File: config.mk
export PLATFORM = asap7
export DESIGN_NAME = pio_input_conditioner_flat
export DESIGN_NICKNAME = d
export VERILOG_FILES = /design/src/rtl/pio_input_conditioner_if.sv /design/src/rtl/pio_input_conditioner.sv /design/src/flat_wrapper.sv
export SDC_FILE = /design/constraint.sdc
export NUM_CORES = 1
export LEC_CHECK = 0
export ABC_AREA = 1
export BUFFER_PORTS_ARGS = -buffer_cell BUFx4_ASAP7_75t_R
export CAP_MARGIN = 20
export CORE_MARGIN = 2
export CORE_UTILIZATION = 56
export CORNER = BC
export CTS_CLUSTER_SIZE = 20
export DETAILED_ROUTE_END_ITERATION = 10
export GPL_TIMING_DRIVEN = 0
export PLACE_DENSITY = 0.75
export RECOVER_POWER = 100
export SYNTH_ARGS = -nofsm -noshare
export SYNTH_HDL_FRONTEND = slang
export SYNTH_SLANG_ARGS = --single-unit
File: constraint.sdc
# times in ps, capacitances in fF
create_clock -name clk_clk -period 180 [get_ports clk_clk]
set_input_delay 27 -clock clk_clk [delete_from_list [all_inputs] [get_ports clk_clk]]
set_output_delay 27 -clock clk_clk [all_outputs]
set_load 2 [all_outputs]
File: src/rtl/pio_input_conditioner_if.sv
// Board-side PIO bundle: raw button/switch inputs in, debounced levels and event pulses out.
interface pio_input_conditioner_if #(
    parameter int N_BTN = 4,
    parameter int N_SW  = 8
);
    logic [N_BTN-1:0] btn_raw;
    logic [N_SW-1:0]  sw_raw;
    logic [N_BTN-1:0] button_pio_export;
    logic [N_SW-1:0]  switch_pio_export;
    logic [N_BTN-1:0] btn_press;
    logic [N_BTN-1:0] btn_release;
    logic [N_SW-1:0]  sw_change;
    logic             any_event;

    modport slave (
        input  btn_raw, sw_raw,
        output button_pio_export, switch_pio_export, btn_press, btn_release, sw_change, any_event
    );

    modport master (
        output btn_raw, sw_raw,
        input  button_pio_export, switch_pio_export, btn_press, btn_release, sw_change, any_event
    );
endinterface

File: src/rtl/pio_input_conditioner.sv
// Two-flop synchronise and per-bit debounce of buttons/switches, with registered edge pulses.
// Latency DEBOUNCE_CYCLES+2 edges from first sample; no backpressure, outputs are free-running levels/pulses.
module pio_input_conditioner #(
    parameter int N_BTN           = 4,
    parameter int N_SW            = 8,
    parameter int DEBOUNCE_CYCLES = 50000,
    parameter int CNT_W           = 16
) (
    input logic clk_clk,
    input logic reset_reset,
    pio_input_conditioner_if.slave pio
);
    localparam int N = N_BTN + N_SW;
    // Buttons idle high (active-low), switches idle low.
    localparam logic [N-1:0]     RST_VAL = {{N_SW{1'b0}}, {N_BTN{1'b1}}};
    localparam logic [CNT_W-1:0] CNT_MAX = CNT_W'(DEBOUNCE_CYCLES - 1);

    logic [N-1:0]     s1_q, s2_q;
    logic [N-1:0]     stable_q, stable_d;
    logic [N-1:0]     rise_q, rise_d;
    logic [N-1:0]     fall_q, fall_d;
    logic             any_q, any_d;
    logic [CNT_W-1:0] cnt_q [N];
    logic [CNT_W-1:0] cnt_d [N];

    always_comb begin
        stable_d = stable_q;
        rise_d   = '0;
        fall_d   = '0;
        for (int i = 0; i < N; i++) begin
            cnt_d[i] = '0;
            if (s2_q[i] != stable_q[i]) begin
                if (cnt_q[i] == CNT_MAX) begin
                    stable_d[i] = s2_q[i];
                    rise_d[i]   = s2_q[i];
                    fall_d[i]   = ~s2_q[i];
                end else begin
                    cnt_d[i] = cnt_q[i] + CNT_W'(1);
                end
            end
        end
        any_d = |(rise_d | fall_d);
    end

    always_ff @(posedge clk_clk) begin
        if (reset_reset) begin
            s1_q     <= RST_VAL;
            s2_q     <= RST_VAL;
            stable_q <= RST_VAL;
            rise_q   <= '0;
            fall_q   <= '0;
            any_q    <= 1'b0;
            for (int i = 0; i < N; i++) cnt_q[i] <= '0;
        end else begin
            s1_q     <= {pio.sw_raw, pio.btn_raw};
            s2_q     <= s1_q;
            stable_q <= stable_d;
            rise_q   <= rise_d;
            fall_q   <= fall_d;
            any_q    <= any_d;
            for (int i = 0; i < N; i++) cnt_q[i] <= cnt_d[i];
        end
    end

    // Active-low buttons: a press is a fall of the debounced level.
    assign pio.button_pio_export = stable_q[N_BTN-1:0];
    assign pio.switch_pio_export = stable_q[N-1:N_BTN];
    assign pio.btn_press         = fall_q[N_BTN-1:0];
    assign pio.btn_release       = rise_q[N_BTN-1:0];
    assign pio.sw_change         = rise_q[N-1:N_BTN] | fall_q[N-1:N_BTN];
    assign pio.any_event         = any_q;
endmodule

File: src/flat_wrapper.sv
// flat-port wrapper written by rule: the top's interface ports become plain ports
module pio_input_conditioner_flat 
#(
    parameter int N_BTN           = 4,
    parameter int N_SW            = 8,
    parameter int DEBOUNCE_CYCLES = 50000,
    parameter int CNT_W           = 16
)
  (clk_clk, reset_reset, pio_btn_raw, pio_sw_raw, pio_button_pio_export, pio_switch_pio_export, pio_btn_press, pio_btn_release, pio_sw_change, pio_any_event);
  pio_input_conditioner_if #(.N_BTN(N_BTN), .N_SW(N_SW)) pio_i ();
  input logic clk_clk;
  input logic reset_reset;
  input wire logic [$bits(pio_i.btn_raw)-1:0] pio_btn_raw;
  input wire logic [$bits(pio_i.sw_raw)-1:0] pio_sw_raw;
  output wire logic [$bits(pio_i.button_pio_export)-1:0] pio_button_pio_export;
  output wire logic [$bits(pio_i.switch_pio_export)-1:0] pio_switch_pio_export;
  output wire logic [$bits(pio_i.btn_press)-1:0] pio_btn_press;
  output wire logic [$bits(pio_i.btn_release)-1:0] pio_btn_release;
  output wire logic [$bits(pio_i.sw_change)-1:0] pio_sw_change;
  output wire logic [$bits(pio_i.any_event)-1:0] pio_any_event;
  assign pio_i.btn_raw = pio_btn_raw;
  assign pio_i.sw_raw = pio_sw_raw;
  assign pio_button_pio_export = pio_i.button_pio_export;
  assign pio_switch_pio_export = pio_i.switch_pio_export;
  assign pio_btn_press = pio_i.btn_press;
  assign pio_btn_release = pio_i.btn_release;
  assign pio_sw_change = pio_i.sw_change;
  assign pio_any_event = pio_i.any_event;
  pio_input_conditioner #(.N_BTN(N_BTN), .N_SW(N_SW), .DEBOUNCE_CYCLES(DEBOUNCE_CYCLES), .CNT_W(CNT_W)) u_core (.clk_clk(clk_clk), .reset_reset(reset_reset), .pio(pio_i));
endmodule
==> reports/results.txt, run 1 <==
Die Y: 21.86 um
Row count: 65
HP Class: primary input to flop
GRT Util Overall: 7.093%
Final period utilization: 105.4%
Worst path slowest cell: DFFHQNx1
Port bufs: 42
Initial core utilization: 57.29%
TritonCTS clock tree: done
Antenna viol nets, final: 0
Netlist cell types: 35
Setup violators final: 57
Clock buffer depth: 3
Root buf cell: BUFx4
Final Skew: 8.450 ps
Post-Syn Area: 178.6 um^2
Sequence of cells on the critical path: NOR2x1 > NAND2x2 > BUFx3 > NOR2x1 > AO21x1 > BUFx6f > INVx4 > BUFx6f > AND3x1
Final wirelength: 2.906 mm
H-tree depth: 1
Synth area leaders: DFFHQNx1, NAND2x1, AND3x1
TritonCTS Buffers: 30
Pleak: 0.1520 uW
Sequential area share after synthesis: 41.30%
WL M3: 1.500 mm
Maxcap violations: 0
DRC: 0
Post-synthesis xor/xnor area fraction: 1.796%
Min Tclk post-route: 189.8 ps
CTS sink count: 253
DRT Pass-1 Iters: 4
Crit path max fanout: 5
Final GP Congestion: 0.5276
Area Growth Syn to Fin: 22.03%
Syn Nets: 1439
Largest net degree at the start of global routing: 15
Synth Warn #: 1
Failing checks: setup timing
Adder-cell share of the synthesized area: 0%
Outcome: finished, violations left
Vias in the first global route: 11080
Worst skew pair latency: 78 ps
GR Overflow Total: 0
Yosys reg bits: 253
Clock-pin slew on the worst setup and hold paths: 12 ps
RSZ-0062 raised after global routing: true
Mean Syn Cell Area: 0.1254 um^2
I/O Pins: 43
Slew Viols, Final: 0
Via count of the routed design: 11770
Simple-Gate Fraction of Synth Area: 42.41%
Worst Path Required: 244 ps
M4 WL: 164 um
Critical Path Sink Type: flop
Drt initial violations: 197
Final Non-Filler Cells: 1885
First-pass GRT wire length: 4.790 mm
Antenna diodes: 0
Nets: 1751
Highest metal layer with signal wires: M5
Main combinational cell family by area after synthesis: simple AND/OR/NAND/NOR gates
Dpl cells: 1597
Placeable core area: 311.8 um^2
Final hold violation count: 0
Worst EP arrival: 253 ps
Drt via density: 6.246
Total power: 3963 uW
DP HPWL: 1.930 mm
Fmax: 5.268 GHz
Yosys top cell area share: 41.30%
Critical path class: flop to flop
Slew margin rel.: 79.66%
Area leader, netlist: DFFHQNx1
Average wire per standard cell: 1.542 um
Worst stage delay on the critical path: 42 ps
M2 WL: 1.167 mm
Share of cells above drive strength 1: 33.96%
VDD IR max: 5.655 mV
Die extent in x: 21.86 um
Cells after synthesis: 1425
Pwr dens: 18180 mW/mm^2
Least-Margin Pin Slew: 65.07 ps
Type of origin of the critical path: flop
R2r setup slk: -10 ps
Final critical-path setup slack: -9.809 ps
Post-synthesis compound-gate area fraction: 7.093%
Die area: 477.9 um^2
metrics by stage:
| step | hold slack [ps] | setup WS, ps | TNS (ps) | utilization (%) | instance area [um^2] |
|---|---|---|---|---|---|
| 6_report | 4.333 | -9.809 | -206.2 | 69.91 | 218.0 |
| 5_1_grt | -0.1502 | -16.01 | -861.9 | 69.91 | 218.0 |
| 4_1_cts | 1.998 | -6.636 | -49.46 | 67.11 | 209.2 |
| 3_5_place_dp | 30.76 | -27.64 | -2484 | 60.30 | 188.0 |
| 3_3_place_gp | 30.73 | -26.21 | -2374 | 60.30 | 188.0 |
| 2_1_floorplan | 29.15 | -17.00 | -636.2 | - | 179.9 |
cell families after synthesis:
family                    Yosys count
buffers and inverters             268
AOI/OAI and AO/OA                 116
xor gates and xnor gates           20
DFF                               253
and+or+nand+nor                   768
placed cells by master, fill, tap and decap left out, drive strengths merged:
master,synthesis,final
OA21,11,11
OR3,5,5
NOR2,170,170
OA211,2,2
OAI22,2,2
AO21,27,27
AND2,62,62
AND3,159,159
NOR3,26,26
OR2,23,23
INV,238,240
XNOR2,9,9
DFFHQN,253,253
OR4,18,18
BUF,30,358
NAND2,244,244
OAI21,30,30
AOI22,1,1
OR5,2,2
NAND3,40,40
XOR2,11,11
AND4,19,19
AOI21,43,43
synth_stat cells, drive strengths merged:
master	count
XOR2	11
OR5	2
NOR3	26
NAND2	244
OAI21	30
OR3	5
NAND3	40
OAI22	2
INV	238
BUF	30
AOI22	1
AND3	159
AND4	19
OA211	2
OR2	23
AOI21	43
AO21	27
NOR2	170
OA21	11
DFFHQN	253
OR4	18
AND2	62
XNOR2	9
cell type report:
cell class	count	area, um^2
inverters	238	11.04
clock inverters	1	0.07290
plain buffers	22	2.377
well taps	130	3.791
clock buffers	49	6.984
repair buffers	287	25.78
fillers	1553	93.81
flip-flops and latches	253	73.95
multi-input cells	904	93.92
repair inverters	1	0.07290
critical path: cells and delay by family, from the launching register on:
kind                   cells  cell delay [ps]
buffers and inverters      4               53
AO/OA/AOI/OAI              1               19
AND/OR/NAND/NOR            4               58
flip-flops                 1               42
path summary, 6_finish.rpt:
kind	startpoint	endpoint	cells past startpoint
worst min register to register	u_core.s1_q[1]	u_core.s2_q[1]	1
worst max register to register	u_core.cnt_q[5][17]	u_core.cnt_q[5][24]	9
worst max-delay path	u_core.cnt_q[5][17]	u_core.cnt_q[5][24]	9
worst min-delay path	pio_sw_raw[7]	u_core.s1_q[11]	5
power breakdown:
group,total [uW],internal (uW),switching [uW],leakage [uW]
sequential,2140,2130,9.78,0.0418
clock,1690,948,745,0.00581
combinational,128,67.4,60.6,0.104
total,3960,3150,815,0.152
routing by layer:
metal	GRT usage, %	vias to the layer above
M7	0	-
M2	16.02	6274
M5	1.357	0
M4	1.419	73
M6	0	0
M3	15.35	361
M1	-	5065
flip-flops by register name (all words and copies together) (netlist names):
register              cells
u_core.cnt_q            192
u_core.fall_q            12
u_core.pio.any_event      1
u_core.rise_q            12
u_core.s1_q              12
u_core.s2_q              12
u_core.stable_q          12
repair_timing:
item / in CTS / in global routing
hold buffers: 38 / 4
pin swaps: 57 / 85
gates resized for setup: 34 / 70
cloned: 3 / 4
setup endpoints to repair: 178 / 183
hold endpoints to repair: 14 / 4
setup buffers: 114 / 84
No activity file was read; power rests on OpenSTA's default activity.
==> inputs of run 2 (changes only) <==
--- a/config.mk
+++ b/config.mk
@@ -16,6 +16,7 @@
 export GPL_TIMING_DRIVEN = 0
 export PLACE_DENSITY = 0.75
 export RECOVER_POWER = 100
+export SKIP_CTS_REPAIR_TIMING = 1
 export SYNTH_ARGS = -nofsm -noshare
 export SYNTH_HDL_FRONTEND = slang
 export SYNTH_SLANG_ARGS = --single-unit
==> run 2 against run 1 <==
Net effect: register-to-register slack got worse by 3 ps; maximum frequency fell by 1.5%; non-clock buffer count fell by 21; largest cell class unchanged; clock power barely moved; first-iteration DRC count fell by 30%; sequential share of layout area barely moved; the flow still finishes with violations (setup timing).
==> reports/results.txt, run 2 (synthesis gave the netlist of run 1 again) <==
GR Overflow Total: 0
Worst EP arrival: 261 ps
Fmax: 5.189 GHz
Port bufs: 42
Final hold violation count: 0
Least-Margin Pin Slew: 65.41 ps
Die Y: 21.86 um
First-pass GRT wire length: 4.389 mm
Initial core utilization: 57.29%
Row count: 65
DRT Pass-1 Iters: 4
TritonCTS clock tree: done
Drt initial violations: 138
Final Skew: 8.127 ps
GRT Util Overall: 6.515%
Worst path slowest cell: DFFHQNx1
Largest register FFs: 192
Final wirelength: 2.862 mm
Share of cells above drive strength 1: 34.72%
Min Tclk post-route: 192.7 ps
HP Class: primary input to flop
H-tree depth: 1
Average wire per standard cell: 1.535 um
I/O Pins: 43
Outcome: finished, violations left
Worst stage delay on the critical path: 48 ps
Largest reg by FF count: u_core.cnt_q
Worst skew pair latency: 78 ps
CTS sink count: 253
Type of origin of the critical path: flop
TritonCTS Buffers: 30
Register area: 74.05 um^2
Via count of the routed design: 11630
Slew margin rel.: 79.56%
Area Growth Syn to Fin: 22.37%
Fill count: 1542
Crit path max fanout: 5
Post-Place Setup Slack: -27.64 ps
Fin util: 70.11%
Pleak: 0.1513 uW
Antenna viol nets, final: 0
Clock buffer depth: 3
DP HPWL: 1.930 mm
Die area: 477.9 um^2
Critical path's top delay family: simple AND/OR/NAND/NOR gates
Slew Viols, Final: 0
Final period utilization: 107.1%
Largest net degree at the start of global routing: 15
Pwr dens: 18160 mW/mm^2
Area of the multi-input gates: 95.16 um^2
Maxcap violations: 0
Sequence of cells on the critical path: NOR2x2 > NAND2x2 > NOR2x2 > NAND2x2 > NOR2x2 > NAND2x2 > NOR2x2 > NAND2x2 > NAND2x1 > AOI21x1
Critical Path Sink Type: flop
Final GP Congestion: 0.5276
Clock-pin slew on the worst setup and hold paths: 12 ps
Vias in the first global route: 10100
Worst Path Required: 248 ps
Commonest non-fill, non-tap cell in the layout: DFFHQNx1
VDD IR max: 6.289 mV
Commonest non-fill, non-tap cells in the layout: DFFHQNx1, NAND2x1, INVx1, BUFx3, AND3x1
Root buf cell: BUFx4
Die extent in x: 21.86 um
Antenna diodes: 0
Failing checks: setup timing
Placeable core area: 311.8 um^2
Critical path class: flop to flop
RSZ-0062 raised after global routing: true
Final critical-path setup slack: -12.71 ps
Drt via density: 6.238
Worst hold slack: 4.306 ps
Setup violators final: 90
DRC: 0
Nets: 1730
CP bufs+invs: 0
## run 2: cell types whose count changed in the layout (fill, tap and decap cells not counted), sizes merged
| cell | previous run | this run |
|---|---|---|
| BUF | 358 | 337 |
## run 2: report_power, final
| group | switching (uW) | internal, uW | total (uW) |
|---|---|---|---|
| Combinational | 62.0 | 73.9 | 136 |
| Sequential | 10.8 | 2130 | 2140 |
| Clock | 742 | 948 | 1690 |
## run 2: through the flow
stage	cell area (um^2)	cells	setup TNS, ps	total power, uW
after detailed placement	188.0	1597	-2484	2303
after global routing	218.6	1864	-1161	4065
final	218.6	1864	-422.0	3969
after global placement	188.0	1597	-2374	2302
after CTS	195.1	1647	-1820	3947
after floorplan	179.9	1425	-636.2	2280
## run 2: metal layers
metal  vias to the layer above  wire length, um  track usage, %
M3                         304             1476           13.46
M5                           0               82           1.482
M2                        6225             1142           15.16
M6                           0                0               0
M4                          77              160           1.403
M1                        5022                -               -
M7                           -                0               0
## run 2: area by class of cell
| cell class | instances | area share [%] |
|---|---|---|
| Tap cell | 130 | 1.734 |
| Inverter | 238 | 5.076 |
| Sequential cell | 253 | 33.88 |
| Timing Repair Buffer | 263 | 11.17 |
| Multi-Input combinational cell | 904 | 43.53 |
| Clock inverter | 1 | 0.03335 |
| Buffer | 25 | 1.354 |
| Timing Repair inverter | 1 | 0.03335 |
| Clock buffer | 49 | 3.195 |
## run 2: final timing paths
kind                 startpoint                  end  slack (ps)  cells after the start
min               pio_sw_raw[7]      u_core.s1_q[11]           4                      5
max          u_core.cnt_q[1][0]  u_core.cnt_q[1][13]         -13                     10
min reg2reg      u_core.s1_q[3]       u_core.s2_q[3]          25                      1
max reg2reg  u_core.cnt_q[1][0]  u_core.cnt_q[1][13]         -13                     10
## run 2: worst min-delay path: stages
cell and delay [ps]:
BUFx2 11, BUFx4 17, BUFx2 13, AND2x2 13
BUFx2 12
==> inputs of run 3 (changes only) <==
--- a/config.mk
+++ b/config.mk
@@ -9,12 +9,12 @@
 export BUFFER_PORTS_ARGS = -buffer_cell BUFx4_ASAP7_75t_R
 export CAP_MARGIN = 20
 export CORE_MARGIN = 2
-export CORE_UTILIZATION = 56
+export CORE_UTILIZATION = 62
 export CORNER = BC
 export CTS_CLUSTER_SIZE = 20
 export DETAILED_ROUTE_END_ITERATION = 10
 export GPL_TIMING_DRIVEN = 0
-export PLACE_DENSITY = 0.75
+export PLACE_DENSITY = 0.79
 export RECOVER_POWER = 100
 export SKIP_CTS_REPAIR_TIMING = 1
 export SYNTH_ARGS = -nofsm -noshare
==> constraint.sdc (replaced) <==
# times in ps, capacitances in fF
create_clock -name clk_clk -period 199 [get_ports clk_clk]
set_input_delay 29.85 -clock clk_clk [delete_from_list [all_inputs] [get_ports clk_clk]]
set_output_delay 29.85 -clock clk_clk [all_outputs]
set_load 2 [all_outputs]
==> run 3 against run 2 <==
Net effect: critical path type unchanged; final cell count shrank 6.6%; design area fell by 7.3%; sequential share of layout area rose by 2.6 points; clock skew fell by 2.4 ps; utilization grew 1.5 points; clock-buffer cell count rose by 1; register-to-register slack improved by 18 ps; the flow now finishes without violations; critical path depth decreased by 2.
==> reports/results.txt, run 3 (synthesis gave the netlist of run 1 again) <==
Outcome: completed
Clock buffer depth: 3
Setup violators final: 0
Via count of the routed design: 11020
TritonCTS clock tree: done
Area Growth Syn to Fin: 13.43%
Crit path from: u_core.cnt_q[5][22]
Antenna viol nets, final: 0
Min Tclk post-route: 193.6 ps
Final hold violation count: 0
Final period utilization: 97.26%
Sequence of cells on the critical path: INVx1 > AND3x1 > AND3x1 > AO21x1 > BUFx3 > INVx1 > BUFx3 > AND2x2
Placeable core area: 282.9 um^2
Final wirelength: 2.581 mm
Slew margin rel.: 80.55%
Critical register-to-register path endpoint: u_core.cnt_q[5][16]
Share of cells above drive strength 1: 25.66%
Drt initial violations: 122
Slew Viols, Final: 0
Worst EP arrival: 261 ps
GR Overflow Total: 0
Pleak: 0.1289 uW
Dpl cells: 1591
Antenna diodes: 0
Largest register FFs: 192
Final Non-Filler Cells: 1741
GRT Util Overall: 6.979%
H-tree depth: 1
Commonest non-fill, non-tap cell in the layout: DFFHQNx1
Root buf cell: BUFx4
DRT Pass-1 Iters: 6
Pwr dens: 17580 mW/mm^2
WL M3: 1.332 mm
VDD IR max: 7.662 mV
Critical Path Sink Type: flop
CTS sink count: 253
R2r setup slk: 5 ps
HP Start: pio_sw_raw[1]
Drt via density: 6.331
I/O Pins: 43
Largest net degree at the start of global routing: 14
Min-Delay Endpoint: u_core.s1_q[5]
Die Y: 20.97 um
Initial core utilization: 63.14%
Largest reg by FF count: u_core.cnt_q
Final GP Congestion: 0.5293
DP HPWL: 1.911 mm
Die extent in x: 20.97 um
Port bufs: 42
Worst Path Required: 267 ps
Final Skew: 5.733 ps
Worst hold slack: 8.606 ps
HP Class: primary input to flop
DRC: 0
Crit path max fanout: 10
Commonest non-fill, non-tap cells in the layout: DFFHQNx1, NAND2x1, INVx1, AND3x1, NOR2x1
Average wire per standard cell: 1.482 um
Worst path slowest cell: DFFHQNx2
R2R depth: 8
Fmax: 5.166 GHz
Fill count: 1470
CP bufs+invs: 4
TritonCTS Buffers: 29
Critical path's top delay family: buffers and inverters
Vias in the first global route: 10170
Type of origin of the critical path: flop
Worst skew pair latency: 74 ps
M4 WL: 152 um
Hold depth: 5
Maxcap violations: 0
First-pass GRT wire length: 4.301 mm
Nets: 1612
Clock-pin slew on the worst setup and hold paths: 12 ps
Die area: 439.9 um^2
Worst stage delay on the critical path: 54 ps
Row count: 62
Least-Margin Pin Slew: 62.24 ps
Critical path class: flop to flop
M2 WL: 1.034 mm
Worst reg2reg startpoint: u_core.cnt_q[5][22]
run 3: cell types whose count changed in the layout (fill, tap and decap cells not counted), moves of 14 or more:
cell | previous run | this run
NAND2x1 | 209 | 224
INVx2 | 32 | 15
NAND2x2 | 35 | 20
DFFHQNx2 | 19 | 5
DFFHQNx1 | 234 | 248
INVx1 | 200 | 222
BUFx6f | 34 | 5
BUFx3 | 156 | 68
BUFx4 | 28 | 45
run 3: per-layer routing:
metal / GRT usage (%) / share of wire [%] / up-vias
M6: 0 / 0 / 0
M2: 15.62 / 40 / 5866
M3: 15.27 / 52 / 297
M7: 0 / 0 / -
M1: - / - / 4794
M5: 1.279 / 2.4 / 0
M4: 1.441 / 5.9 / 66
run 3: how the worst max path moves through the flow:
| stage | to | depth (start not counted) |
|---|---|---|
| floorplan | u_core.cnt_q[1][9] | 9 |
| global placement | u_core.cnt_q[1][9] | 9 |
| detailed placement | u_core.cnt_q[1][9] | 9 |
| CTS | u_core.cnt_q[3][31] | 8 |
| global route | u_core.cnt_q[1][28] | 8 |
| finish | u_core.cnt_q[5][16] | 8 |
run 3: stage by stage:
stage | util (%) | setup slack, ps | total power, uW | area, um^2 | TNS (ps)
after floorplan | - | 1.927 | 2061 | 178.6 | 0
after global placement | 65.93 | -6.601 | 2081 | 186.5 | -150.2
after detailed placement | 65.93 | -7.948 | 2081 | 186.5 | -196.7
after CTS | 68.42 | -9.048 | 3560 | 193.6 | -93.19
after global routing | 71.61 | -1.177 | 3646 | 202.6 | -5.665
final | 71.61 | 5.445 | 3562 | 202.6 | 0
run 3: cell type report:
class	instances	area (um^2)	area share (%)
multi-input cells	904	92.22	45.51
clock buffers	50	7.057	3.483
well taps	124	3.616	1.785
repair buffers	142	12.54	6.188
plain buffers	30	2.668	1.317
inverters	238	10.67	5.267
flip-flops and latches	253	73.85	36.45
run 3: worst reg2reg max path, delay by kind of cell, from the launching register on:
family,cells,stage delay [ps]
buf+inv,4,65
simple gates,3,57
compound gates,1,13
flops,1,54
run 3: power breakdown:
group / switching (uW) / internal [uW] / total (uW) / leakage, uW
clock network: 662 / 859 / 1520 / 0.00582
logic: 50.8 / 51.7 / 103 / 0.0816
registers: 9.47 / 1930 / 1940 / 0.0415
total: 722 / 2840 / 3560 / 0.129
